## src/rtl/regfile_wb_arbiter_if.sv

```systemverilog
// Writeback request bus and register-file write port shared by the requesters and the arbiter.
// The master side is the set of requesters; the slave side is the arbiter.
interface regfile_wb_arbiter_if #(
  parameter int unsigned NREQ = 3,
  parameter int unsigned AW   = 5,
  parameter int unsigned DW   = 32
);
  localparam int unsigned IW = (NREQ > 1) ? $clog2(NREQ) : 1;

  logic [NREQ-1:0]    req_valid;
  logic [NREQ*AW-1:0] req_addr;
  logic [NREQ*DW-1:0] req_data;
  logic [NREQ-1:0]    req_ready;
  logic               regwrite;
  logic [AW-1:0]      waddr;
  logic [DW-1:0]      wdata;
  logic [IW-1:0]      grant_id;

  modport master (
    output req_valid, req_addr, req_data,
    input  req_ready, regwrite, waddr, wdata, grant_id
  );

  modport slave (
    input  req_valid, req_addr, req_data,
    output req_ready, regwrite, waddr, wdata, grant_id
  );
endinterface

```

## src/rtl/regfile_wb_arbiter.sv

```systemverilog
// Round-robin arbiter sharing the register file's single write port between NREQ writeback
// sources; the winning request is registered onto the write port one cycle later.
module regfile_wb_arbiter #(
  parameter int unsigned NREQ = 3,
  parameter int unsigned AW   = 5,
  parameter int unsigned DW   = 32,
  parameter int unsigned CW   = 16
) (
  input  logic                    clk,
  input  logic                    resetn,
  input  logic                    wb_stall,
  regfile_wb_arbiter_if.slave     wb,
  output logic [CW-1:0]           wr_count
);
  localparam int unsigned IW = (NREQ > 1) ? $clog2(NREQ) : 1;
  localparam int unsigned SW = IW + 1;
  localparam logic [IW-1:0] LastIdx = IW'(NREQ - 1);

  logic [IW-1:0]   rr_ptr_q, rr_ptr_d;
  logic            regwrite_q, regwrite_d;
  logic [AW-1:0]   waddr_q, waddr_d;
  logic [DW-1:0]   wdata_q, wdata_d;
  logic [IW-1:0]   grant_id_q, grant_id_d;
  logic [CW-1:0]   wr_count_q, wr_count_d;

  logic            found;
  logic            xfer;
  logic [IW-1:0]   gnt_idx;
  logic [IW-1:0]   idx;
  logic [SW-1:0]   sum;
  logic [NREQ-1:0] gnt_oh;
  logic [AW-1:0]   sel_addr;
  logic [DW-1:0]   sel_data;

  // Search from rr_ptr upward, wrapping explicitly at NREQ so non-power-of-two counts work.
  always_comb begin
    found   = 1'b0;
    gnt_idx = '0;
    idx     = '0;
    sum     = '0;
    for (int unsigned k = 0; k < NREQ; k++) begin
      sum = {1'b0, rr_ptr_q} + SW'(k);
      if (sum >= SW'(NREQ)) begin
        sum = sum - SW'(NREQ);
      end
      idx = sum[IW-1:0];
      if (!found && wb.req_valid[idx]) begin
        found   = 1'b1;
        gnt_idx = idx;
      end
    end
  end

  // Ready depends only on valid, stall, reset and the pointer: no path from ready back to valid.
  assign xfer = found && !wb_stall && resetn;

  always_comb begin
    gnt_oh = '0;
    if (xfer) begin
      gnt_oh[gnt_idx] = 1'b1;
    end
  end

  always_comb begin
    sel_addr = '0;
    sel_data = '0;
    for (int unsigned i = 0; i < NREQ; i++) begin
      if (gnt_oh[i]) begin
        sel_addr = wb.req_addr[i*AW +: AW];
        sel_data = wb.req_data[i*DW +: DW];
      end
    end
  end

  always_comb begin
    rr_ptr_d   = rr_ptr_q;
    regwrite_d = 1'b0;
    waddr_d    = waddr_q;
    wdata_d    = wdata_q;
    grant_id_d = grant_id_q;
    if (xfer) begin
      waddr_d    = sel_addr;
      wdata_d    = sel_data;
      grant_id_d = gnt_idx;
      // x0 writes are consumed but never reach the register file.
      regwrite_d = (sel_addr != '0);
      rr_ptr_d   = (gnt_idx == LastIdx) ? '0 : gnt_idx + IW'(1);
    end
    wr_count_d = wr_count_q + CW'(regwrite_d);
  end

  always_ff @(posedge clk) begin
    if (!resetn) begin
      rr_ptr_q   <= '0;
      regwrite_q <= 1'b0;
      waddr_q    <= '0;
      wdata_q    <= '0;
      grant_id_q <= '0;
      wr_count_q <= '0;
    end else begin
      rr_ptr_q   <= rr_ptr_d;
      regwrite_q <= regwrite_d;
      waddr_q    <= waddr_d;
      wdata_q    <= wdata_d;
      grant_id_q <= grant_id_d;
      wr_count_q <= wr_count_d;
    end
  end

  assign wb.req_ready = gnt_oh;
  assign wb.regwrite  = regwrite_q;
  assign wb.waddr     = waddr_q;
  assign wb.wdata     = wdata_q;
  assign wb.grant_id  = grant_id_q;
  assign wr_count     = wr_count_q;

endmodule

```

## src/flat_wrapper.sv

```systemverilog
// flat-port wrapper written by rule: the top's interface ports become plain ports
module regfile_wb_arbiter_flat 
#(
  parameter int unsigned NREQ = 3,
  parameter int unsigned AW   = 5,
  parameter int unsigned DW   = 32,
  parameter int unsigned CW   = 16
)
  (clk, resetn, wb_stall, wr_count, wb_req_valid, wb_req_addr, wb_req_data, wb_req_ready, wb_regwrite, wb_waddr, wb_wdata, wb_grant_id);
  regfile_wb_arbiter_if #(.NREQ(NREQ), .AW(AW), .DW(DW)) wb_i ();
  input  logic clk;
  input  logic resetn;
  input  logic wb_stall;
  output logic [CW-1:0] wr_count;
  input wire logic [$bits(wb_i.req_valid)-1:0] wb_req_valid;
  input wire logic [$bits(wb_i.req_addr)-1:0] wb_req_addr;
  input wire logic [$bits(wb_i.req_data)-1:0] wb_req_data;
  output wire logic [$bits(wb_i.req_ready)-1:0] wb_req_ready;
  output wire logic [$bits(wb_i.regwrite)-1:0] wb_regwrite;
  output wire logic [$bits(wb_i.waddr)-1:0] wb_waddr;
  output wire logic [$bits(wb_i.wdata)-1:0] wb_wdata;
  output wire logic [$bits(wb_i.grant_id)-1:0] wb_grant_id;
  assign wb_i.req_valid = wb_req_valid;
  assign wb_i.req_addr = wb_req_addr;
  assign wb_i.req_data = wb_req_data;
  assign wb_req_ready = wb_i.req_ready;
  assign wb_regwrite = wb_i.regwrite;
  assign wb_waddr = wb_i.waddr;
  assign wb_wdata = wb_i.wdata;
  assign wb_grant_id = wb_i.grant_id;
  regfile_wb_arbiter #(.NREQ(NREQ), .AW(AW), .DW(DW), .CW(CW)) u_core (.clk(clk), .resetn(resetn), .wb_stall(wb_stall), .wb(wb_i), .wr_count(wr_count));
endmodule
```

## config.mk

```make
export PLATFORM = asap7
export DESIGN_NAME = regfile_wb_arbiter_flat
export DESIGN_NICKNAME = d
export VERILOG_FILES = /design/src/rtl/regfile_wb_arbiter_if.sv /design/src/rtl/regfile_wb_arbiter.sv /design/src/flat_wrapper.sv
export SDC_FILE = /design/constraint.sdc
export NUM_CORES = 1
export LEC_CHECK = 0
export ABC_AREA = 1
export BUFFER_PORTS_ARGS = -buffer_cell BUFx4_ASAP7_75t_R
export CORE_UTILIZATION = 45
export CORNER = BC
export CTS_CLUSTER_DIAMETER = 40
export DETAILED_ROUTE_END_ITERATION = 12
export GPL_TIMING_DRIVEN = 0
export PLACE_DENSITY = 0.79
export SKIP_LAST_GASP = 1
export SYNTH_ARGS = -nofsm -noshare
export SYNTH_HDL_FRONTEND = slang
export SYNTH_SLANG_ARGS = --single-unit
```

## constraint.sdc

```tcl
# times in ps, capacitances in fF
create_clock -name clk -period 300 [get_ports clk]
set_input_delay 60 -clock clk [delete_from_list [all_inputs] [get_ports clk]]
set_output_delay 60 -clock clk [all_outputs]
set_load 3 [all_outputs]
```

==> summary.txt, run 1 <==
final core occ - 0.690
Starting Density - 0.464
fmax - 3110 MHz
setup ws final - -21.2 ps
Synthesis Warnings - 1
Worst-path clk slew - 15 ps
crit-path leading delay family - simple AND/OR/NAND/NOR gates
WL/cell - 1.87 um
max incr delay on CP - 43 ps
Die Wd - 12.8 um
post-synth top area share - 0.315
CTS tree - built
die area - 165 um2
first-pass GRT wire length - 2200 um
vias per cell - 6.18
CP Launch Point - u_core.rr_ptr_q[0]$_SDFFE_PN0P_
vias in the first global route - 4638
CP endpoint - u_core.wr_count[3]$_SDFF_PN0_
peak supply drop - 7.47 mV
Register-to-Register Setup Slack - -21 ps
depth of the CTS H-tree - 3
CP bufs+invs - 5
crit end category - flip-flop
dpl ws - -68.4 ps
DP HPWL - 1130 um
fin. max-slew vios - 0
Primary FF master, synth - DFFHQNx1
FFs w/ async S/R, synth - 0
DR pass1 iterations - 6
worst endpoint required time - 337 ps
layout net count - 771
critical path class - flip-flop to flip-flop
Seq/Total Area, Yosys - 0.315
Num CTS Buffers - 9
FF-to-FF End - u_core.wr_count[3]$_SDFF_PN0_
Initial DRC Count - 120
CP Launch Type - flip-flop
total gr overflow - 0
#FFs+latches synth - 57
Tcrit/Tclk final - 1.07
total number of vias - 4551
diodes inserted - 0
share of cells above drive strength 1 - 0.504
Netlist cell types - 32
status - finished with violations
Core Area - 114 um2
Final Setup Violations - 19
ANT nets after route - 0
Worst R2R Start - u_core.rr_ptr_q[0]$_SDFFE_PN0P_
Crit path top cell by count - NOR2x1
CP cell instances - BUFx3 -> XOR2x1 -> NOR2x1 -> NOR2x1 -> INVx1 -> NAND2x1 -> OAI21x1 -> OAI21x1 -> BUFx6f -> BUFx3 -> OR2x2 -> OAI21x1 -> NAND2x1 -> NOR2x1 -> AOI21x1 -> BUFx6f -> NAND2x2 -> AO21x1 -> NOR2x1
Layout Cells excl Fill - 737
top-count cell post-synth - INVx1
worst-margin pin slew - 52.9 ps
post-route minimum period - 321 ps
setup_tns - -276 ps
WP depth - 19
Hold Crit Class - flip-flop to flip-flop
slowest library cell on the worst path - DFFHQNx1
routed wire length - 1380 um
Post-synth top cells - INVx1, AND2x2, DFFHQNx1
pwr dens - 11600 nW/um2
Inst Count DP - 698
mapped cell area - 52.8 um2
largest net degree at the start of global routing - 15
Crit Path Max Fanout - 5
Data arrival, critical path - 358 ps
area post-placement - 73.0 um2
Clock Latency Late Sink - 45 ps
Worst Reg-to-Reg Cells - 19
Post-Syn Nets - 562
GRT Util Overall - 0.105
IO Port Bufs - 175
I/O pin count - 176
Final Wtd Congestion - 0.589
fillers - 606
Area growth, synth to finish - 48.5%
Fin. Hold Viols - 0
failing checks - negative setup slack
row count - 39
Die Y - 12.8 um
Setup Skew - 2.63 ps
RSZ-0062 raised after global routing - yes
Synth area leaders - DFFHQNx1, AND2x2, AO221x1, AO22x1, INVx1
DRC errors left - 0
Max Cap Viol - 0
Post-Syn Instances - 445
hold_buf cts - 0
Synth area leader - DFFHQNx1
Root Buffer - BUFx4
syn avg cell area - 0.119 um2
max_slew headroom - 0.835
Clock Sinks - 57
Finished Cell Area - 78.4 um2
Leak - 0.0529 uW
clk buf depth - 2
-- worst min-delay path by stage --
| stage | cells past startpoint | start | slack [ps] | end |
|---|---|---|---|---|
| finish | 1 | u_core.wr_count[9]$_SDFF_PN0_ | 44 | u_core.wr_count[9]$_SDFF_PN0_ |
| CTS | 1 | u_core.wr_count[9]$_SDFF_PN0_ | 44 | u_core.wr_count[9]$_SDFF_PN0_ |
| global placement | 1 | u_core.wr_count[9]$_SDFF_PN0_ | 44 | u_core.wr_count[9]$_SDFF_PN0_ |
| floorplan | 1 | u_core.wr_count[9]$_SDFF_PN0_ | 42 | u_core.wr_count[9]$_SDFF_PN0_ |
| global route | 3 | wb_req_data[85] | 43 | u_core.wb.wdata[21]$_SDFFE_PN0P_ |
| detailed placement | 1 | u_core.wr_count[9]$_SDFF_PN0_ | 44 | u_core.wr_count[9]$_SDFF_PN0_ |
-- through the flow --
stage | power (uW) | hold slack, ps
finish | 907 | 44.2
global route | 935 | 42.8
CTS | 909 | 44.4
detailed placement | 631 | 44.1
global placement | 629 | 43.9
floorplan | 519 | 41.5
-- what timing repair did --
| item | 4_1_cts | 5_1_grt |
|---|---|---|
| setup endpoints to repair | 44 | 43 |
| setup buffers | 23 | 1 |
| pin swaps | 27 | 16 |
| gates resized for setup | 30 | 3 |
-- cell usage in the layout, fill, tap and decap left out, types with 3 or more instances in the layout --
master | netlist | routed
AND2x2 | 67 | 67
AND3x1 | 8 | 8
AND5x1 | 3 | 3
AO21x1 | 5 | 5
AO221x1 | 32 | 32
AO22x1 | 32 | 32
AOI21x1 | 10 | 10
BUFx2 | 22 | 17
BUFx3 | 1 | 21
BUFx4 | 0 | 182
BUFx4f | 0 | 4
BUFx6f | 2 | 13
DFFHQNx1 | 57 | 57
INVx1 | 88 | 86
INVx2 | 3 | 3
NAND2x1 | 21 | 19
NAND3x1 | 14 | 10
NAND3x2 | 0 | 4
NOR2x1 | 34 | 33
OAI21x1 | 23 | 23
OR2x2 | 3 | 3
-- registers in the layout, summed over array words and instances (netlist names) --
| signal | count |
|---|---|
| u_core.wb.wdata | 32 |
| u_core.wr_count | 16 |
| u_core.wb.waddr | 5 |
| u_core.wb.grant_id | 2 |
| u_core.rr_ptr_q | 1 |
| u_core.wb.regwrite | 1 |
-- layout make-up --
class	count	area, um2	area share
clock buffers	16	1.92	0.0245
well taps	78	2.27	0.0290
plain buffers	24	2.16	0.0275
repair buffers	199	20.4	0.260
inverters	93	4.32	0.0550
flip-flops and latches	57	16.6	0.212
multi-input cells	270	30.7	0.392
-- report_power, final --
group	total, uW	leakage, uW	switching [uW]	internal, uW
registers	334	0.00930	10.1	324
clock network	256	0.00153	104	152
logic	317	0.0421	137	180
total	907	0.0529	251	656
-- layer usage --
layer	GRT usage	wire length [um]	up-vias
M1	-	-	1880
M2	0.194	447	2264
M3	0.195	615	322
M4	0.0879	237	85
M5	0.0414	79	0
M6	0	0	0
M7	0	0	-
-- cells by family after synthesis --
family	synth area share
AND/OR/NAND/NOR	0.302
buffers and inverters	0.116
AO/OA/AOI/OAI	0.258
flip-flops	0.315
XOR/XNOR	0.00938
Power figures use the tool's default switching activity.
==> inputs of run 2 (changes only) <==
--- a/config.mk
+++ b/config.mk
@@ -7,12 +7,12 @@
 export LEC_CHECK = 0
 export ABC_AREA = 1
 export BUFFER_PORTS_ARGS = -buffer_cell BUFx4_ASAP7_75t_R
-export CORE_UTILIZATION = 45
+export CORE_UTILIZATION = 54
 export CORNER = BC
 export CTS_CLUSTER_DIAMETER = 40
 export DETAILED_ROUTE_END_ITERATION = 12
 export GPL_TIMING_DRIVEN = 0
-export PLACE_DENSITY = 0.79
+export PLACE_DENSITY = 0.88
 export SKIP_LAST_GASP = 1
 export SYNTH_ARGS = -nofsm -noshare
 export SYNTH_HDL_FRONTEND = slang
==> constraint.sdc (replaced) <==
# times in ps, capacitances in fF
create_clock -name clk -period 415 [get_ports clk]
set_input_delay 83 -clock clk [delete_from_list [all_inputs] [get_ports clk]]
set_output_delay 83 -clock clk [all_outputs]
set_load 3 [all_outputs]
==> run 2 against run 1 <==
The run now ends clean. Via count rose by 0.15%. Worst hold slack improved by 0.63 ps. Sequential share of layout area rose by 1.1 points. Utilization rose by 9.1 points. Count of clock-buffer cells in the layout fell by 1. Non-clock buffer count fell by 23. Die area fell by 14%. Register-to-register slack improved by 88 ps. Final cell count fell by 4.1%. Clock power fell by 33%. Critical endpoint is now wb_req_ready[0]. Largest power group unchanged.
==> summary.txt, run 2 (synthesis gave the netlist of run 1 again) <==
post-route minimum period - 392 ps
max reg flops - 32
total number of vias - 4558
critical path class - flip-flop to output pin
Root Buffer - BUFx2
Clock power frac - 0.276
WL/cell - 1.87 um
row count - 36
Num CTS Buffers - 9
fillers - 494
crit end category - output pin
commonest non-fill, non-tap cell in the layout - BUFx4
diodes inserted - 0
Fin. Hold Viols - 0
DRC errors left - 0
dpl ws - 22.8 ps
worst endpoint required time - 332 ps
Die Wd - 11.9 um
fin. max-slew vios - 0
Area growth, synth to finish - 41.3%
Crit path top cell by count - NOR2x1
Worst-path clk slew - 21 ps
hold path depth - 1
Crit Path Max Fanout - 10
Finished Cell Area - 74.6 um2
Hold Crit Class - flip-flop to flip-flop
Clock Sinks - 57
Register-to-Register Setup Slack - 67 ps
status - finished, final reports clean
commonest non-fill, non-tap cells in the layout - BUFx4, INVx1, AND2x2
largest net degree at the start of global routing - 11
Setup Skew - 3.03 ps
worst-margin pin slew - 78.6 ps
pwr dens - 8300 nW/um2
DP HPWL - 1130 um
DR pass1 iterations - 4
Tcrit/Tclk final - 0.945
share of cells above drive strength 1 - 0.472
IO Port Bufs - 175
Final Setup Violations - 0
layout net count - 748
Core Area - 95.5 um2
Initial DRC Count - 87
Leak - 0.0482 uW
CTS tree - built
Sw Share - 0.285
CP cell instances - INVx2 -> NAND2x1 -> NOR2x1 -> NOR2x1 -> NAND2x1 -> NOR2x1 -> AOI21x1 -> NAND3x2 -> INVx1 -> BUFx2 -> AND2x2 -> BUFx4
die area - 141 um2
max_slew headroom - 0.754
Flop pwr share - 0.388
Starting Density - 0.553
routed wire length - 1330 um
final core occ - 0.781
Data arrival, critical path - 309 ps
Clock Latency Late Sink - 44 ps
clk buf depth - 2
max incr delay on CP - 51 ps
Worst R2R Start - u_core.rr_ptr_q[0]$_SDFFE_PN0P_
fmax - 2550 MHz
worst hold start - u_core.wr_count[9]$_SDFF_PN0_
Worst Reg-to-Reg Cells - 17
FF-to-FF End - u_core.wr_count[6]$_SDFF_PN0_
worst hold endpoint - u_core.wr_count[9]$_SDFF_PN0_
vias in the first global route - 4737
CP Launch Type - flip-flop
Die Y - 11.9 um
setup_tns - 0 ps
Gate power share - 0.336
P_int - 443 uW
post-CTS setup buffer count - 0
GRT Util Overall - 0.118
Layout Cells excl Fill - 707
Final Wtd Congestion - 0.577
Max Cap Viol - 0
area post-placement - 72.8 um2
depth of the CTS H-tree - 3
total gr overflow - 0
setup ws final - 22.8 ps
first-pass GRT wire length - 2080 um
Inst Count DP - 692
switching power - 177 uW
peak supply drop - 2.65 mV
vias per cell - 6.45
slowest library cell on the worst path - DFFHQNx1
I/O pin count - 176
ANT nets after route - 0
RSZ-0062 raised after global routing - no
[run 2: cell count changes in the layout (fill, tap and decap cells not counted), sizes merged]
cell  before  now
BUF      239  215
[run 2: worst max-delay path by stage]
stage / start / to / slack [ps] / cells past startpoint
CTS: u_core.rr_ptr_q[0]$_SDFFE_PN0P_ / wb_req_ready[0] / 13 / 12
global placement: resetn / u_core.wr_count[6]$_SDFF_PN0_ / 26 / 15
finish: u_core.rr_ptr_q[0]$_SDFFE_PN0P_ / wb_req_ready[0] / 23 / 12
detailed placement: resetn / u_core.wr_count[6]$_SDFF_PN0_ / 23 / 15
global route: u_core.rr_ptr_q[0]$_SDFFE_PN0P_ / wb_req_ready[0] / 9 / 12
floorplan: resetn / u_core.wr_count[6]$_SDFF_PN0_ / 75 / 14
[run 2: power groups by stage]
stage               Combinational (uW)  Clock (uW)  Sequential, uW
finish                             208         171             240
global route                       217         178             241
CTS                                209         170             240
detailed placement                 208           0             249
global placement                   206           0             248
floorplan                          128           0             248
[run 2: final cells by class]
class,count,area (um2),share of cell area
Multi-Input combinational cell,270,30.2,0.404
Inverter,93,4.17,0.0559
Sequential cell,57,16.6,0.223
Tap cell,72,2.10,0.0281
Timing Repair Buffer,175,17.9,0.239
Clock buffer,15,1.71,0.0229
Buffer,25,1.98,0.0266
[run 2: repair_timing]
action	4_1_cts	5_1_grt
hold buffers	0	0
setup endpoints to repair	0	1
resized for setup	0	1
[run 2: per-layer routing]
layer	GRT usage	wire length (um)	vias up	share of wire
M1	-	-	1835	-
M7	0	0	-	0
M6	0	0	0	0
M5	0.0584	104	2	0.078
M2	0.205	405	2287	0.31
M4	0.0763	182	109	0.14
M3	0.240	632	325	0.48
[run 2: critical path, delay by kind of cell, from the launching register on]
family / cells / cell delay [ps]
AND/OR/NAND/NOR: 7 / 110
AO/OA/AOI/OAI: 1 / 14
buffers and inverters: 4 / 88
flip-flops: 1 / 51
[run 2: stage by stage]
stage / total power [uW] / hold slack, ps
2_1_floorplan: 376 / 41.5
3_3_place_gp: 454 / 43.6
3_5_place_dp: 457 / 44.3
4_1_cts: 619 / 44.4
5_1_grt: 636 / 45.5
6_report: 619 / 44.9
==> inputs of run 3 (changes only) <==
--- a/config.mk
+++ b/config.mk
@@ -7,12 +7,12 @@
 export LEC_CHECK = 0
 export ABC_AREA = 1
 export BUFFER_PORTS_ARGS = -buffer_cell BUFx4_ASAP7_75t_R
-export CORE_UTILIZATION = 54
+export CORE_UTILIZATION = 50
 export CORNER = BC
 export CTS_CLUSTER_DIAMETER = 40
 export DETAILED_ROUTE_END_ITERATION = 12
 export GPL_TIMING_DRIVEN = 0
-export PLACE_DENSITY = 0.88
+export PLACE_DENSITY = 0.83
 export SKIP_LAST_GASP = 1
 export SYNTH_ARGS = -nofsm -noshare
 export SYNTH_HDL_FRONTEND = slang
==> constraint.sdc (replaced) <==
# times in ps, capacitances in fF
create_clock -name clk -period 395 [get_ports clk]
set_input_delay 79 -clock clk [delete_from_list [all_inputs] [get_ports clk]]
set_output_delay 79 -clock clk [all_outputs]
set_load 3 [all_outputs]
==> run 3 against run 2 <==
Worst setup slack got worse by 11 ps. Power rose by 9.4%. Clock power grew 20%. Combinational power rose by 5%. Register-to-register slack lost 19 ps. Critical path type unchanged.
==> summary.txt, run 3 (synthesis gave the netlist of run 1 again) <==
depth of the CTS H-tree - 3
vias in the first global route - 4727
DP HPWL - 1170 um
layout net count - 748
crit end category - output pin
Die Y - 12.3 um
critical path class - flip-flop to output pin
Core Area - 102 um2
WL/cell - 1.95 um
Data arrival, critical path - 304 ps
fin. max-slew vios - 0
Crit Path Max Fanout - 10
ANT nets after route - 0
GR Util M3 - 0.234
max incr delay on CP - 51 ps
IO Port Bufs - 175
CP cell instances - INVx2 -> NAND2x1 -> NOR2x1 -> NOR2x1 -> NAND2x1 -> NOR2x1 -> AOI21x1 -> AO21x1 -> BUFx3 -> INVx1 -> BUFx2 -> BUFx4
hold_buf cts - 0
Worst-path clk slew - 22 ps
max reg flops - 32
Clock Sinks - 57
Fin Hold WS - 44.7 ps
CP Launch Type - flip-flop
grt M4 use - 0.0659
pwr dens - 9030 nW/um2
worst endpoint required time - 316 ps
Fin. Hold Viols - 0
DR pass1 iterations - 4
setup_tns - 0 ps
Final Wtd Congestion - 0.560
largest net degree at the start of global routing - 11
peak supply drop - 3.67 mV
Root Buffer - BUFx2
grt M2 use - 0.202
Hold Crit Class - flip-flop to flip-flop
Max Cap Viol - 0
GRT Util Overall - 0.115
Final Setup Violations - 0
row count - 37
Layout Cells excl Fill - 710
Tcrit/Tclk final - 0.969
Clock Latency Late Sink - 45 ps
total gr overflow - 0
commonest non-fill, non-tap cell in the layout - BUFx4
I/O pin count - 176
Setup Skew - 3.34 ps
first-pass GRT wire length - 2190 um
Crit path top cell by count - NOR2x1
status - finished, final reports clean
Inst Count DP - 694
Starting Density - 0.518
die area - 151 um2
vias per cell - 6.36
post-CTS setup buffer count - 0
Num CTS Buffers - 9
share of cells above drive strength 1 - 0.476
post-route minimum period - 383 ps
fillers - 565
Area growth, synth to finish - 42.0%
Leak - 0.0486 uW
Most Used Layer, Global Route - M3
routed wire length - 1390 um
total number of vias - 4513
clk buf depth - 2
commonest non-fill, non-tap cells in the layout - BUFx4, INVx1, AND2x2
DRC errors left - 0
fmax - 2610 MHz
diodes inserted - 0
CTS tree - built
RSZ-0062 raised after global routing - no
Initial DRC Count - 145
slowest library cell on the worst path - DFFHQNx2
worst-margin pin slew - 78.0 ps
max_slew headroom - 0.756
Die Wd - 12.3 um
## run 3: cell types whose count changed in the layout (fill, tap and decap cells not counted)
| cell | previous run | this run |
|---|---|---|
| BUFx4f | 3 | 0 |
| INVx3 | 2 | 4 |
| BUFx2 | 31 | 32 |
| BUFx24 | 0 | 1 |
| DFFHQNx1 | 57 | 56 |
| DFFHQNx2 | 0 | 1 |
| INVx1 | 88 | 87 |
| INVx2 | 3 | 4 |
## run 3: worst paths after layout
check,endpoint,from,slack [ps],cells past startpoint
hold / removal,u_core.wr_count[9]$_SDFF_PN0_,u_core.wr_count[9]$_SDFF_PN0_,45,1
hold reg to reg,u_core.wr_count[9]$_SDFF_PN0_,u_core.wr_count[9]$_SDFF_PN0_,45,1
setup / recovery,wb_req_ready[1],u_core.rr_ptr_q[0]$_SDFFE_PN0P_,12,12
setup reg to reg,u_core.wr_count[6]$_SDFF_PN0_,u_core.rr_ptr_q[0]$_SDFFE_PN0P_,48,17
## run 3: stage by stage
| stage | setup WS (ps) | power, uW | instance area [um2] | util |
|---|---|---|---|---|
| floorplan | 58.9 | 395 | 52.8 | - |
| global placement | 7.64 | 478 | 72.8 | 0.714 |
| detailed placement | 4.87 | 480 | 72.8 | 0.714 |
| CTS | 3.21 | 680 | 75.0 | 0.735 |
| global route | 1.05 | 697 | 75.0 | 0.736 |
| finish | 12.1 | 678 | 75.0 | 0.736 |
## run 3: report_power, final
part	internal (uW)	total [uW]	switching [uW]
Combinational	121	219	97.8
Sequential	245	252	7.95
Clock	120	206	85.5
Total	486	678	191
## run 3: worst max-delay path: cells and delay by family, from the launching register on
family,cells,cell delay (ps)
AO/OA/AOI/OAI,2,33
buffers and inverters,5,103
flip-flops,1,51
AND/OR/NAND/NOR,5,68
## run 3: per-layer routing
metal	share of wire	vias to the layer above	wire, um
M1	-	1836	-
M2	0.32	2266	437
M3	0.47	301	653
M4	0.12	110	171
M5	0.089	0	124
M6	0	0	0
M7	0	-	0
## run 3: timing repair
action	CTS	global route
endpoints found under the setup margin	1	2
gates resized for setup	1	2
pin swaps	0	0
cloned	0	0
## run 3: area by class of cell
type / instances / area (um2) / share of cell area
buffer: 25 / 1.98 / 0.0264
clock buffer: 14 / 1.87 / 0.0249
clock inverter: 2 / 0.146 / 0.00194
sequential: 57 / 16.6 / 0.222
multi-input combinational: 270 / 30.2 / 0.402
inverter: 93 / 4.18 / 0.0558
timing repair buffer: 175 / 17.9 / 0.238
tap: 74 / 2.16 / 0.0288
